===== config.mk =====
export PLATFORM = ihp-sg13g2
export DESIGN_NAME = sio_baud_gen_flat
export DESIGN_NICKNAME = d
export VERILOG_FILES = /design/src/rtl/sio_baud_gen_if.sv /design/src/rtl/sio_baud_gen.sv /design/src/flat_wrapper.sv
export SDC_FILE = /design/constraint.sdc
export NUM_CORES = 1
export LEC_CHECK = 0
export BUFFER_PORTS_ARGS = -buffer_cell sg13g2_buf_2
export CORE_ASPECT_RATIO = 1.75
export CORE_MARGIN = 20
export CORE_UTILIZATION = 40
export CTS_BUF_LIST = sg13g2_buf_16
export CTS_CLUSTER_SIZE = 6
export DETAILED_ROUTE_END_ITERATION = 10
export SLEW_MARGIN = 15
export SYNTH_ARGS = -nofsm -noshare
export SYNTH_HDL_FRONTEND = slang
export SYNTH_SLANG_ARGS = --single-unit

===== constraint.sdc =====
create_clock -name clk -period 2.59 [get_ports clk]
set_clock_uncertainty 0.05 [all_clocks]
set_input_delay 0.259 -clock clk [delete_from_list [all_inputs] [get_ports clk]]
set_output_delay 0.259 -clock clk [all_outputs]
set_load 0.1 [all_outputs]

===== src/rtl/sio_baud_gen_if.sv =====
// ============================================================================
// Module      : sio_baud_gen_if
// Description : Control/status bundle between the SIO core and its baud generator.
// Revision    : 1.0 - initial release
// ============================================================================
`default_nettype none

interface sio_baud_gen_if #(
    parameter int CNT_W  = 16,
    parameter int FRAC_W = 4
) ();
    logic              en;
    logic              div_wr;
    logic [CNT_W-1:0]  div_in;
    logic [FRAC_W-1:0] frac_in;
    logic              div_pend;
    logic              tick_ovs;
    logic              tick_bit;
    logic              sio_clk;

    modport master (
        output en, div_wr, div_in, frac_in,
        input  div_pend, tick_ovs, tick_bit, sio_clk
    );

    modport slave (
        input  en, div_wr, div_in, frac_in,
        output div_pend, tick_ovs, tick_bit, sio_clk
    );
endinterface

`default_nettype wire


===== src/rtl/sio_baud_gen.sv =====
// ============================================================================
// Module      : sio_baud_gen
// Description : Programmable baud generator; shadowed divisor applied at period
//               boundaries. Optional fractional divisor via SIO_BAUD_FRAC_EN.
// Revision    : 1.0 - initial release
// ============================================================================
`default_nettype none

module sio_baud_gen #(
    parameter int CNT_W   = 16,
    parameter int DEF_DIV = 312,
    parameter int OVS     = 16,
    parameter int FRAC_W  = 4
) (
    input  wire logic         clk,
    input  wire logic         rst,
    sio_baud_gen_if.slave     bus
);

    localparam int                 c_ovs_w    = (OVS > 2) ? $clog2(OVS) : 1;
    localparam logic [c_ovs_w-1:0] c_ovs_last = c_ovs_w'(OVS - 1);
    localparam logic [c_ovs_w-1:0] c_ovs_one  = c_ovs_w'(1);
    localparam logic [CNT_W-1:0]   c_def_div  = CNT_W'(DEF_DIV);
    localparam logic [CNT_W-1:0]   c_min_div  = CNT_W'(2);
    localparam logic [CNT_W-1:0]   c_one      = CNT_W'(1);

    logic [CNT_W-1:0]   cnt_q, cnt_d;
    logic [CNT_W-1:0]   div_act_q, div_act_d;
    logic [CNT_W-1:0]   shadow_q, shadow_d;
    logic               pend_q, pend_d;
    logic [c_ovs_w-1:0] ovs_cnt_q, ovs_cnt_d;
    logic               tick_ovs_q, tick_ovs_d;
    logic               tick_bit_q, tick_bit_d;
    logic               sio_clk_q, sio_clk_d;

    logic [CNT_W-1:0]   w_wr_div;
    logic [CNT_W-1:0]   w_next_div;
    logic [CNT_W-1:0]   w_reload;

    assign w_wr_div   = (bus.div_in < c_min_div) ? c_min_div : bus.div_in;
    // Divisor governing the next period: a coincident write beats the shadow.
    assign w_next_div = bus.div_wr ? w_wr_div : (pend_q ? shadow_q : div_act_q);

`ifdef SIO_BAUD_FRAC_EN
    logic [FRAC_W-1:0]  frac_acc_q, frac_acc_d;
    logic [FRAC_W-1:0]  frac_act_q, frac_act_d;
    logic [FRAC_W-1:0]  frac_sh_q, frac_sh_d;
    logic [FRAC_W-1:0]  w_next_frac;
    logic [FRAC_W-1:0]  w_acc_sum;
    logic               w_carry;

    assign w_next_frac          = bus.div_wr ? bus.frac_in : (pend_q ? frac_sh_q : frac_act_q);
    assign {w_carry, w_acc_sum} = {1'b0, frac_acc_q} + {1'b0, w_next_frac};
    // Accumulator carry stretches the upcoming period by one clock.
    assign w_reload             = w_carry ? w_next_div : (w_next_div - c_one);
`else
    assign w_reload             = w_next_div - c_one;
`endif

    always_comb begin
        cnt_d      = cnt_q;
        div_act_d  = div_act_q;
        shadow_d   = shadow_q;
        pend_d     = pend_q;
        ovs_cnt_d  = ovs_cnt_q;
        tick_ovs_d = 1'b0;
        tick_bit_d = 1'b0;
        sio_clk_d  = sio_clk_q;
`ifdef SIO_BAUD_FRAC_EN
        frac_acc_d = frac_acc_q;
        frac_act_d = frac_act_q;
        frac_sh_d  = frac_sh_q;
`endif
        if (bus.div_wr) begin
            shadow_d = w_wr_div;
            pend_d   = 1'b1;
`ifdef SIO_BAUD_FRAC_EN
            frac_sh_d = bus.frac_in;
`endif
        end

        if (!bus.en) begin
            div_act_d = w_next_div;
            shadow_d  = w_next_div;
            pend_d    = 1'b0;
            cnt_d     = w_next_div - c_one;
            ovs_cnt_d = '0;
            sio_clk_d = 1'b0;
`ifdef SIO_BAUD_FRAC_EN
            frac_act_d = w_next_frac;
            frac_sh_d  = w_next_frac;
            frac_acc_d = '0;
`endif
        end else if (cnt_q == '0) begin
            div_act_d  = w_next_div;
            shadow_d   = w_next_div;
            pend_d     = 1'b0;
            cnt_d      = w_reload;
            tick_ovs_d = 1'b1;
            tick_bit_d = (ovs_cnt_q == c_ovs_last);
            ovs_cnt_d  = ovs_cnt_q + c_ovs_one;
            sio_clk_d  = ~sio_clk_q;
`ifdef SIO_BAUD_FRAC_EN
            frac_act_d = w_next_frac;
            frac_sh_d  = w_next_frac;
            frac_acc_d = w_acc_sum;
`endif
        end else begin
            cnt_d = cnt_q - c_one;
        end
    end

    always_ff @(posedge clk) begin
        if (rst) begin
            cnt_q      <= c_def_div - c_one;
            div_act_q  <= c_def_div;
            shadow_q   <= c_def_div;
            pend_q     <= 1'b0;
            ovs_cnt_q  <= '0;
            tick_ovs_q <= 1'b0;
            tick_bit_q <= 1'b0;
            sio_clk_q  <= 1'b0;
`ifdef SIO_BAUD_FRAC_EN
            frac_acc_q <= '0;
            frac_act_q <= '0;
            frac_sh_q  <= '0;
`endif
        end else begin
            cnt_q      <= cnt_d;
            div_act_q  <= div_act_d;
            shadow_q   <= shadow_d;
            pend_q     <= pend_d;
            ovs_cnt_q  <= ovs_cnt_d;
            tick_ovs_q <= tick_ovs_d;
            tick_bit_q <= tick_bit_d;
            sio_clk_q  <= sio_clk_d;
`ifdef SIO_BAUD_FRAC_EN
            frac_acc_q <= frac_acc_d;
            frac_act_q <= frac_act_d;
            frac_sh_q  <= frac_sh_d;
`endif
        end
    end

    assign bus.div_pend = pend_q;
    assign bus.tick_ovs = tick_ovs_q;
    assign bus.tick_bit = tick_bit_q;
    assign bus.sio_clk  = sio_clk_q;

endmodule

`default_nettype wire


===== src/flat_wrapper.sv =====
// flat-port wrapper written by rule: the top's interface ports become plain ports
module sio_baud_gen_flat 
#(
    parameter int CNT_W   = 16,
    parameter int DEF_DIV = 312,
    parameter int OVS     = 16,
    parameter int FRAC_W  = 4
)
  (clk, rst, bus_en, bus_div_wr, bus_div_in, bus_frac_in, bus_div_pend, bus_tick_ovs, bus_tick_bit, bus_sio_clk);
  sio_baud_gen_if #(.CNT_W(CNT_W), .FRAC_W(FRAC_W)) bus_i ();
  input  wire logic clk;
  input  wire logic rst;
  input wire logic [$bits(bus_i.en)-1:0] bus_en;
  input wire logic [$bits(bus_i.div_wr)-1:0] bus_div_wr;
  input wire logic [$bits(bus_i.div_in)-1:0] bus_div_in;
  input wire logic [$bits(bus_i.frac_in)-1:0] bus_frac_in;
  output wire logic [$bits(bus_i.div_pend)-1:0] bus_div_pend;
  output wire logic [$bits(bus_i.tick_ovs)-1:0] bus_tick_ovs;
  output wire logic [$bits(bus_i.tick_bit)-1:0] bus_tick_bit;
  output wire logic [$bits(bus_i.sio_clk)-1:0] bus_sio_clk;
  assign bus_i.en = bus_en;
  assign bus_i.div_wr = bus_div_wr;
  assign bus_i.div_in = bus_div_in;
  assign bus_i.frac_in = bus_frac_in;
  assign bus_div_pend = bus_i.div_pend;
  assign bus_tick_ovs = bus_i.tick_ovs;
  assign bus_tick_bit = bus_i.tick_bit;
  assign bus_sio_clk = bus_i.sio_clk;
  sio_baud_gen #(.CNT_W(CNT_W), .DEF_DIV(DEF_DIV), .OVS(OVS), .FRAC_W(FRAC_W)) u_core (.clk(clk), .rst(rst), .bus(bus_i));
endmodule

After elaboration in Yosys (flattened, before gate mapping)
Index checks and enable logic that the tools add are counted.
{ "classes": {"mux": 11, "reduce_logical": 4, "eq_ne": 3, "bitwise_logic": 3, "n_addsub": 3, "n_lt_le_gt_ge": 1} }
{ "op_table": {"columns": ["cell", "n"], "rows": [
  ["2-to-1 mux 16 bit", 10],
  ["subtractor 16 x 1 -> 16 bit, second input constant", 2],
  ["logical NOT 16 bit", 1],
  ["less-than comparator 16 x 2 -> 1 bit, second input constant", 1],
  ["OR reduction 3 bit", 2],
  ["adder 4 x 1 -> 4 bit, second input constant", 1],
  ["equality test 4 bit, second input constant", 1],
  ["!= test 3 x 1 -> 1 bit, second input constant", 1],
  ["NOT 1 bit", 3],
  ["!= test 2 x 1 -> 1 bit, second input constant", 1],
  ["OR reduction 2 bit", 1],
  ["2-to-1 mux 1 bit", 1]
]} }
{ "word_totals": {"word_cells": 33, "regBits": 56, "input_bits": 24, "output_inout_bits": 4} }

Logic depth before layout (Yosys ltp)
Gate-level depths: netlist of run 1.
{ "depth": {"ltp_word": 6, "mapped_depth": 8, "mapped_depth_nobuf": 6} }

Worst setup path after synthesis of run 1
No wires, ideal clock.
{ "synth_path": {"path_kind": "reg-to-reg", "from": "register u_core.pend_q, in the netlist u_core.bus.div_pend", "to": "register u_core.cnt_q[12]", "required_time_ns": 2.402, "period_less_slack_ns": 1.827, "slack_ns": 0.763, "arrival_time_ns": 1.639, "path_buffers": 2, "stages_incl_launch_ff": 9, "setup_time_ns": 0.138, "cell_sequence": "dfrbpq_1 buf_16 mux2_1 o21ai_1 nand4_1 buf_4 nor4_2 xor2_1 a221oi_1"} }
{ "synth_via": {"elab_chain_len": 5} }
{ "synth_lines": {"columns": ["item", "line_no", "rtl"], "rows": [
  ["start, declared", "sio_baud_gen.sv:30", "logic pend_q, pend_d;"],
  ["start signal, assigned", "sio_baud_gen.sv:132", "pend_q <= pend_d;"],
  ["2-to-1 mux 16 bit (*) (2 in series)", "sio_baud_gen.sv:42", "assign w_next_div = bus.div_wr ? w_wr_div : (pend_q ? shadow_q : div_act_q);"],
  ["subtractor 16 x 1 -> 16 bit (*)", "sio_baud_gen.sv:57, sio_baud_gen.sv:86", null],
  ["2-to-1 mux 16 bit", "sio_baud_gen.sv:94", "end else if (cnt_q == '0) begin"],
  ["2-to-1 mux 16 bit (*)", "sio_baud_gen.sv:82", "if (!bus.en) begin"],
  ["end signal, assigned", "sio_baud_gen.sv:115", "cnt_q <= c_def_div - c_one;"],
  ["end signal, assigned", "sio_baud_gen.sv:129", "cnt_q <= cnt_d;"],
  ["end, declared", "sio_baud_gen.sv:27", "logic [CNT_W-1:0] cnt_q, cnt_d;"]
]} }
Every way passes the cells marked *; elsewhere a longest branch is shown, timed or not.
A chain may end at the register's enable or synchronous reset.

Worst setup path in the final report of run 1
{ "layout_path": {"from": "register u_core.pend_q, in the netlist u_core.bus.div_pend", "to": "register u_core.cnt_q[13]"} }
Same word-level chain as after synthesis.

==> qor.txt, run 1 <==
Detailed-route wire length per cell: 23.1 um
Metal2 wire length: 6670 um
Total number of nets in the final design: 508
Transition at the pin with the smallest max-transition slack: 368 ps
Endpoint arrival time on the critical path: 1920 ps
Core region area: 0.0149 mm2
Portion of synthesized cell area occupied by the leading cell type: 44.4%
Min Tclk post-route: 1940 ps
Inserted Diodes: 0
Antenna-violating nets left: 0
Post-cts sizing count: 0
Metal3 routed wirelength: 4170 um
Number of global-route vias before repair: 2750
Floorplan die area: 0.0274 mm2
Unique masters post-synth: 34
Utilization of the core after routing: 47.9%
Number of clock sinks: 56
Initial standard-cell utilization of the core: 41.6%
Maximum clock frequency: 514 MHz
Final worst hold slack: 222 ps
Nature of the critical path startpoint: flop
Post-synthesis simple-gate area fraction: 24.8%
Maximum VDD drop: 3780 uV
CTS root buffer: sg13g2_buf_16
Top_reg_cell synth: sg13g2_dfrbpq_1
Top cell types by occurrence after synthesis: sg13g2_dfrbpq_1 (56), sg13g2_a21oi_1 (46), sg13g2_nand2_1 (33), sg13g2_nor2_1 (29), sg13g2_o21ai_1 (28)
Number of setup buffers added after CTS: 0
First-pass GRT wire length: 17600 um
Xor/xnor cell area share of the yosys netlist: 5.64%
HPWL after DPL: 8910 um
Most used standard cell by instance count after synthesis: sg13g2_dfrbpq_1
Mean post-synth cell area: 15.9 um2
Total Wirelength: 11200 um
Number of maximum-capacitance violations: 0
Cell type with the highest aggregate area in the netlist: sg13g2_dfrbpq_1
Number of remaining DRC errors: 0
Main combinational cell family by area after synthesis: simple AND/OR/NAND/NOR gates
Overall die width: 134 um
Floorplan die height: 204 um
Detailed Route Iter0 Violations: 220
Synthesized area: 0.00618 mm2
Worst flop-to-flop path startpoint: u_core.bus.div_pend
Final cell area excluding filler cells: 0.00713 mm2
CTS clk-pin slew, worst paths: 20 ps
Flip-flop and latch count after synthesis: 56
Multiplexer fraction of the synthesized cell area: 4.87%
Category of the most critical setup path: reg2reg
Metal4 wire len: 309 um
Maximum number of pins on one net before global-route repair: 9
Total number of H-tree levels: 3
Power per standard cell area: 306 mW/mm2
Setup slack at placement: 465 ps
Total vias in the final route: 2841
Num rows: 42
RSZ-0062 raised after global routing: no
Leak Pwr: 509 nW
CP Launch Point: u_core.bus.div_pend
Number of instances in the synthesized netlist: 388
Share of the clock period used by the worst path after layout: 75.1%
Layout Area Growth over Synthesis: 15.3%
First-pass iteration count of the detailed router: 4
Run status: completed
Number of top-level design ports: 28
Aggregate global-route resource usage: 5.82%
Tap cells: 0
Worst Path Required: 2570 ps
Ratio of cells with drive above 1 in the final layout: 9.34%
Post-synthesis compound-gate area fraction: 14.4%
Min-Delay Path Depth: 2
Worst Hold Class: in2reg
Clock tree from TritonCTS: done
CTS Buf Count: 9
Max clock buf depth: 2
Quantity of I/O buffers inserted on ports: 23
Max-fanout violation count: 0
Worst r2r path cells: 8
Clock network latency to the later pin of the worst-skew pair: 160 ps
Antenna violations before repair: 0
Setup slack of the critical path after layout: 646 ps
Relative slew slack: 85.3%
Number of warning messages in the yosys log: 1
Number of endpoints failing setup at the final stage: 0
Total congestion overflow after global routing: 0
Vias per Instance: 5.89
Setup tns final: 0 ps
Post-placement cell area: 0.00672 mm2
Biggest area contributors in the synthesized netlist: sg13g2_dfrbpq_1 (44%), sg13g2_a21oi_1 (6.8%), sg13g2_o21ai_1 (4.1%)
Critical path fanouts, max: 8
Hold violation total from the final report: 0
Type of destination of the critical path: flop
Max-slew violation total from the final report: 0
Sequential share of the synthesized area: 44.4%
# hold bufs at CTS: 0
Gp weighted congestion: 0.498
Origin of the worst min-delay path: rst
[area by class of cell]
cell class,instances,area (um2)
timing repair buffer,54,435
sequential,56,2740
multi-input combinational,296,3070
inverter,11,59.9
fill,914,7730
tie,56,406
clock buffer,9,408
[placed cells by master (no fill, tap or decap), types with 11 or more instances in the layout]
master and count:
sg13g2_nand3_1 13, sg13g2_buf_1 30, sg13g2_buf_2 24, sg13g2_o21ai_1 28
sg13g2_xor2_1 14, sg13g2_nor3_1 12, sg13g2_nor2b_1 12, sg13g2_nor2_1 29
sg13g2_tiehi 56, sg13g2_and2_1 12, sg13g2_inv_1 11, sg13g2_dfrbpq_1 56
sg13g2_nand2_1 33, sg13g2_a21oi_1 46
[state kept, by name, summed over array words and instances, names as in the netlist]
signal	cells
u_core.bus.div_pend	1
u_core.bus.sio_clk	1
u_core.bus.tick_bit	1
u_core.bus.tick_ovs	1
u_core.cnt_q	16
u_core.div_act_q	16
u_core.ovs_cnt_q	4
u_core.shadow_q	16
[where the power goes]
| part | internal [mW] | switching (mW) | total (mW) |
|---|---|---|---|
| combinational | 0.0833 | 0.120 | 0.204 |
| sequential | 1.21 | 0.0224 | 1.23 |
| clock | 0.505 | 0.236 | 0.741 |
[critical path, stage by stage, from the launching register on]
cell and delay (ps):
sg13g2_dfrbpq_1 270, sg13g2_buf_1 260, sg13g2_buf_1 210, sg13g2_mux2_2 210, sg13g2_a21oi_1 150, sg13g2_nand4_1 200
sg13g2_nor4_2 210, sg13g2_xor2_1 120, sg13g2_a221oi_1 130
[path summary, 6_finish.rpt]
check | end | slack [ps]
worst max-delay path | u_core.cnt_q[13] | 650
worst max register to register | u_core.cnt_q[13] | 650
worst min-delay path | u_core.shadow_q[1] | 220
worst min register to register | u_core.bus.tick_bit | 240
[through the flow]
step                      instances  total power, mW
final                           482             2.18
after global routing            482             2.25
after CTS                       482             2.19
after detailed placement        473             1.44
after global placement          473             1.44
after floorplan                 443             1.39
[logic make-up (layout without fill, tap and decap cells)]
family	Yosys count	in the layout
xor gates and xnor gates	24	24
muxes	16	16
buffers and inverters	35	74
DFF	56	56
and+or+nand+nor	165	165
AOI/OAI and AO/OA	91	91
other	1	56
[routing by layer]
layer,GRT usage (%),vias up,part of all wire (%)
Metal1,-,1530,-
Metal2,16.8,1260,60
Metal3,7.64,51,37
Metal4,0,0,2.8
Metal5,0,-,0
Note: power is estimated with default switching activity, not from simulation.
==> inputs of run 2 (changes only) <==
==> constraint.sdc (replaced) <==
create_clock -name clk -period 1.7 [get_ports clk]
set_clock_uncertainty 0.05 [all_clocks]
set_input_delay 0.17 -clock clk [delete_from_list [all_inputs] [get_ports clk]]
set_output_delay 0.17 -clock clk [all_outputs]
set_load 0.1 [all_outputs]
==> run 2 against run 1 <==
  * Register-to-register slack got worse by 530 ps
  * Global-route usage rose by 0.29 points
  * Cell area rose by 3.9%
  * Clock-buffer cell count did not move
  * Critical path depth did not move
  * Largest cell class unchanged
  * Sequential cell count did not move
==> qor.txt, run 2 (same netlist as run 1, synthesis figures left out) <==
Run status: completed
Portion of total power attributed to sequential cells: 55.3%
Worst flop-to-flop path startpoint: u_core.bus.div_pend
Number of top-level design ports: 28
Transition at the pin with the smallest max-transition slack: 251 ps
Clock tree from TritonCTS: done
Core region area: 0.0149 mm2
Min Tclk post-route: 1590 ps
Quantity of I/O buffers inserted on ports: 23
Detailed-route wire length per cell: 22.6 um
Detailed Route Iter0 Violations: 119
Aggregate global-route resource usage: 6.11%
Sink of the worst hold path: u_core.shadow_q[15]
Floorplan die area: 0.0274 mm2
Proportion of total power due to net switching: 18.4%
Worst Hold Class: in2reg
Max-fanout violation count: 0
Setup tns final: 0 ps
Max-slew violation total from the final report: 0
Total vias in the final route: 2952
Highest-count cells in the layout ignoring fill and taps: sg13g2_tiehi (56), sg13g2_dfrbpq_1 (55), sg13g2_a21oi_1 (46), sg13g2_buf_1 (41), sg13g2_buf_2 (34)
Layout Area Growth over Synthesis: 19.8%
Most frequent standard cell in the layout excluding fill and tap cells: sg13g2_tiehi
Cell total after placement: 495
Clock network latency to the later pin of the worst-skew pair: 160 ps
Num rows: 42
# hold bufs at CTS: 0
Total number of H-tree levels: 3
Relative slew slack: 90.0%
Setup slack at placement: 56.1 ps
Switching pwr: 624 uW
Worst Path Required: 1670 ps
Final cell area excluding filler cells: 0.00740 mm2
Worst r2r path cells: 8
Initial standard-cell utilization of the core: 41.6%
Combined area of the multi-input logic cells: 0.00308 mm2
Setup slack of the critical path after layout: 115 ps
Category of the most critical setup path: reg2reg
Post-route non-filler standard cell count: 513
Total number of nets in the final design: 532
CTS root buffer: sg13g2_buf_16
Maximum VDD drop: 3010 uV
CTS clk-pin slew, worst paths: 30 ps
Number of endpoints failing setup at the final stage: 0
Antenna violations before repair: 0
Final Total Pwr: 3.40 mW
First-pass GRT wire length: 18700 um
Post-placement cell area: 0.00693 mm2
RSZ-0062 raised after global routing: no
Origin of the worst min-delay path: rst
Inserted Diodes: 0
Combinational share of power: 9.9%
Filler Cell Count: 913
Critical path fanouts, max: 8
Internal Power: 2.77 mW
Number of maximum-capacitance violations: 0
Share of the clock period used by the worst path after layout: 93.2%
Maximum clock frequency: 631 MHz
Clock group share of total power: 34.8%
Leak Pwr: 494 nW
Largest registers: u_core.cnt_q x16, u_core.div_act_q x16, u_core.shadow_q x16
Reg2reg end: u_core.cnt_q[12]
Maximum number of pins on one net before global-route repair: 9
Gp weighted congestion: 0.494
Hold violation total from the final report: 0
Type of destination of the critical path: flop
First-pass iteration count of the detailed router: 4
FF+latch area: 0.00275 mm2
Max clock buf depth: 2
Nature of the critical path startpoint: flop
Vias per Instance: 5.75
HPWL after DPL: 9200 um
Endpoint arrival time on the critical path: 1560 ps
Number of remaining DRC errors: 0
Floorplan die height: 204 um
Overall die width: 134 um
Min-Delay Path Depth: 2
Final worst hold slack: 123 ps
Number of global-route vias before repair: 2986
Ratio of cells with drive above 1 in the final layout: 11.7%
Total congestion overflow after global routing: 0
Reg2reg setup slack: 110 ps
CTS Buf Count: 9
Tap cells: 0
Number of clock sinks: 56
Total Wirelength: 11600 um
Power per standard cell area: 459 mW/mm2
Antenna-violating nets left: 0
Utilization of the core after routing: 49.8%
-- run 2: timing repair --
item,CTS,global route
hold endpoints to repair,0,0
setup buffers,0,2
resized for setup,0,1
endpoints found under the setup margin,0,18
-- run 2: layer usage --
layer   vias to the layer above  track usage [%]  routed length (um)
Metal2                     1304             17.3                6790
Metal1                     1586                -                   -
Metal5                        -                0                   0
Metal4                        0                0                 427
Metal3                       62             8.21                4350
-- run 2: how the worst max path moves through the flow --
stage | end | slack, ps | startpoint
final | u_core.cnt_q[12] | 110 | u_core.bus.div_pend
after global routing | u_core.shadow_q[14] | 6 | u_core.cnt_q[6]
after CTS | u_core.cnt_q[4] | 50 | u_core.cnt_q[6]
after detailed placement | u_core.div_act_q[0] | 60 | u_core.cnt_q[6]
after global placement | u_core.cnt_q[1] | 90 | u_core.cnt_q[6]
after floorplan | u_core.cnt_q[12] | 60 | u_core.bus.div_pend
-- run 2: layout make-up --
class	count	area share (%)
clock inverter	7	0.515
timing repair buffer	78	9.02
inverter	11	0.809
tie	56	5.49
multi-input combinational	296	41.6
clock buffer	9	5.51
sequential	56	37.1
-- run 2: power groups by stage --
stage	Combinational (mW)	Clock, mW	Sequential [mW]
2_1_floorplan	0.239	0	1.88
3_3_place_gp	0.328	0	1.89
3_5_place_dp	0.332	0	1.89
4_1_cts	0.334	1.20	1.88
5_1_grt	0.378	1.26	1.88
6_report	0.336	1.18	1.88
-- run 2: worst max-delay path, stage by stage, from the launching register on --
cell and delay (ps):
sg13g2_dfrbpq_2 190, sg13g2_buf_2 130, sg13g2_mux2_2 200, sg13g2_o21ai_1 130, sg13g2_nand4_1 170, sg13g2_buf_2 170
sg13g2_nor4_2 160, sg13g2_xor2_1 100, sg13g2_a221oi_1 160
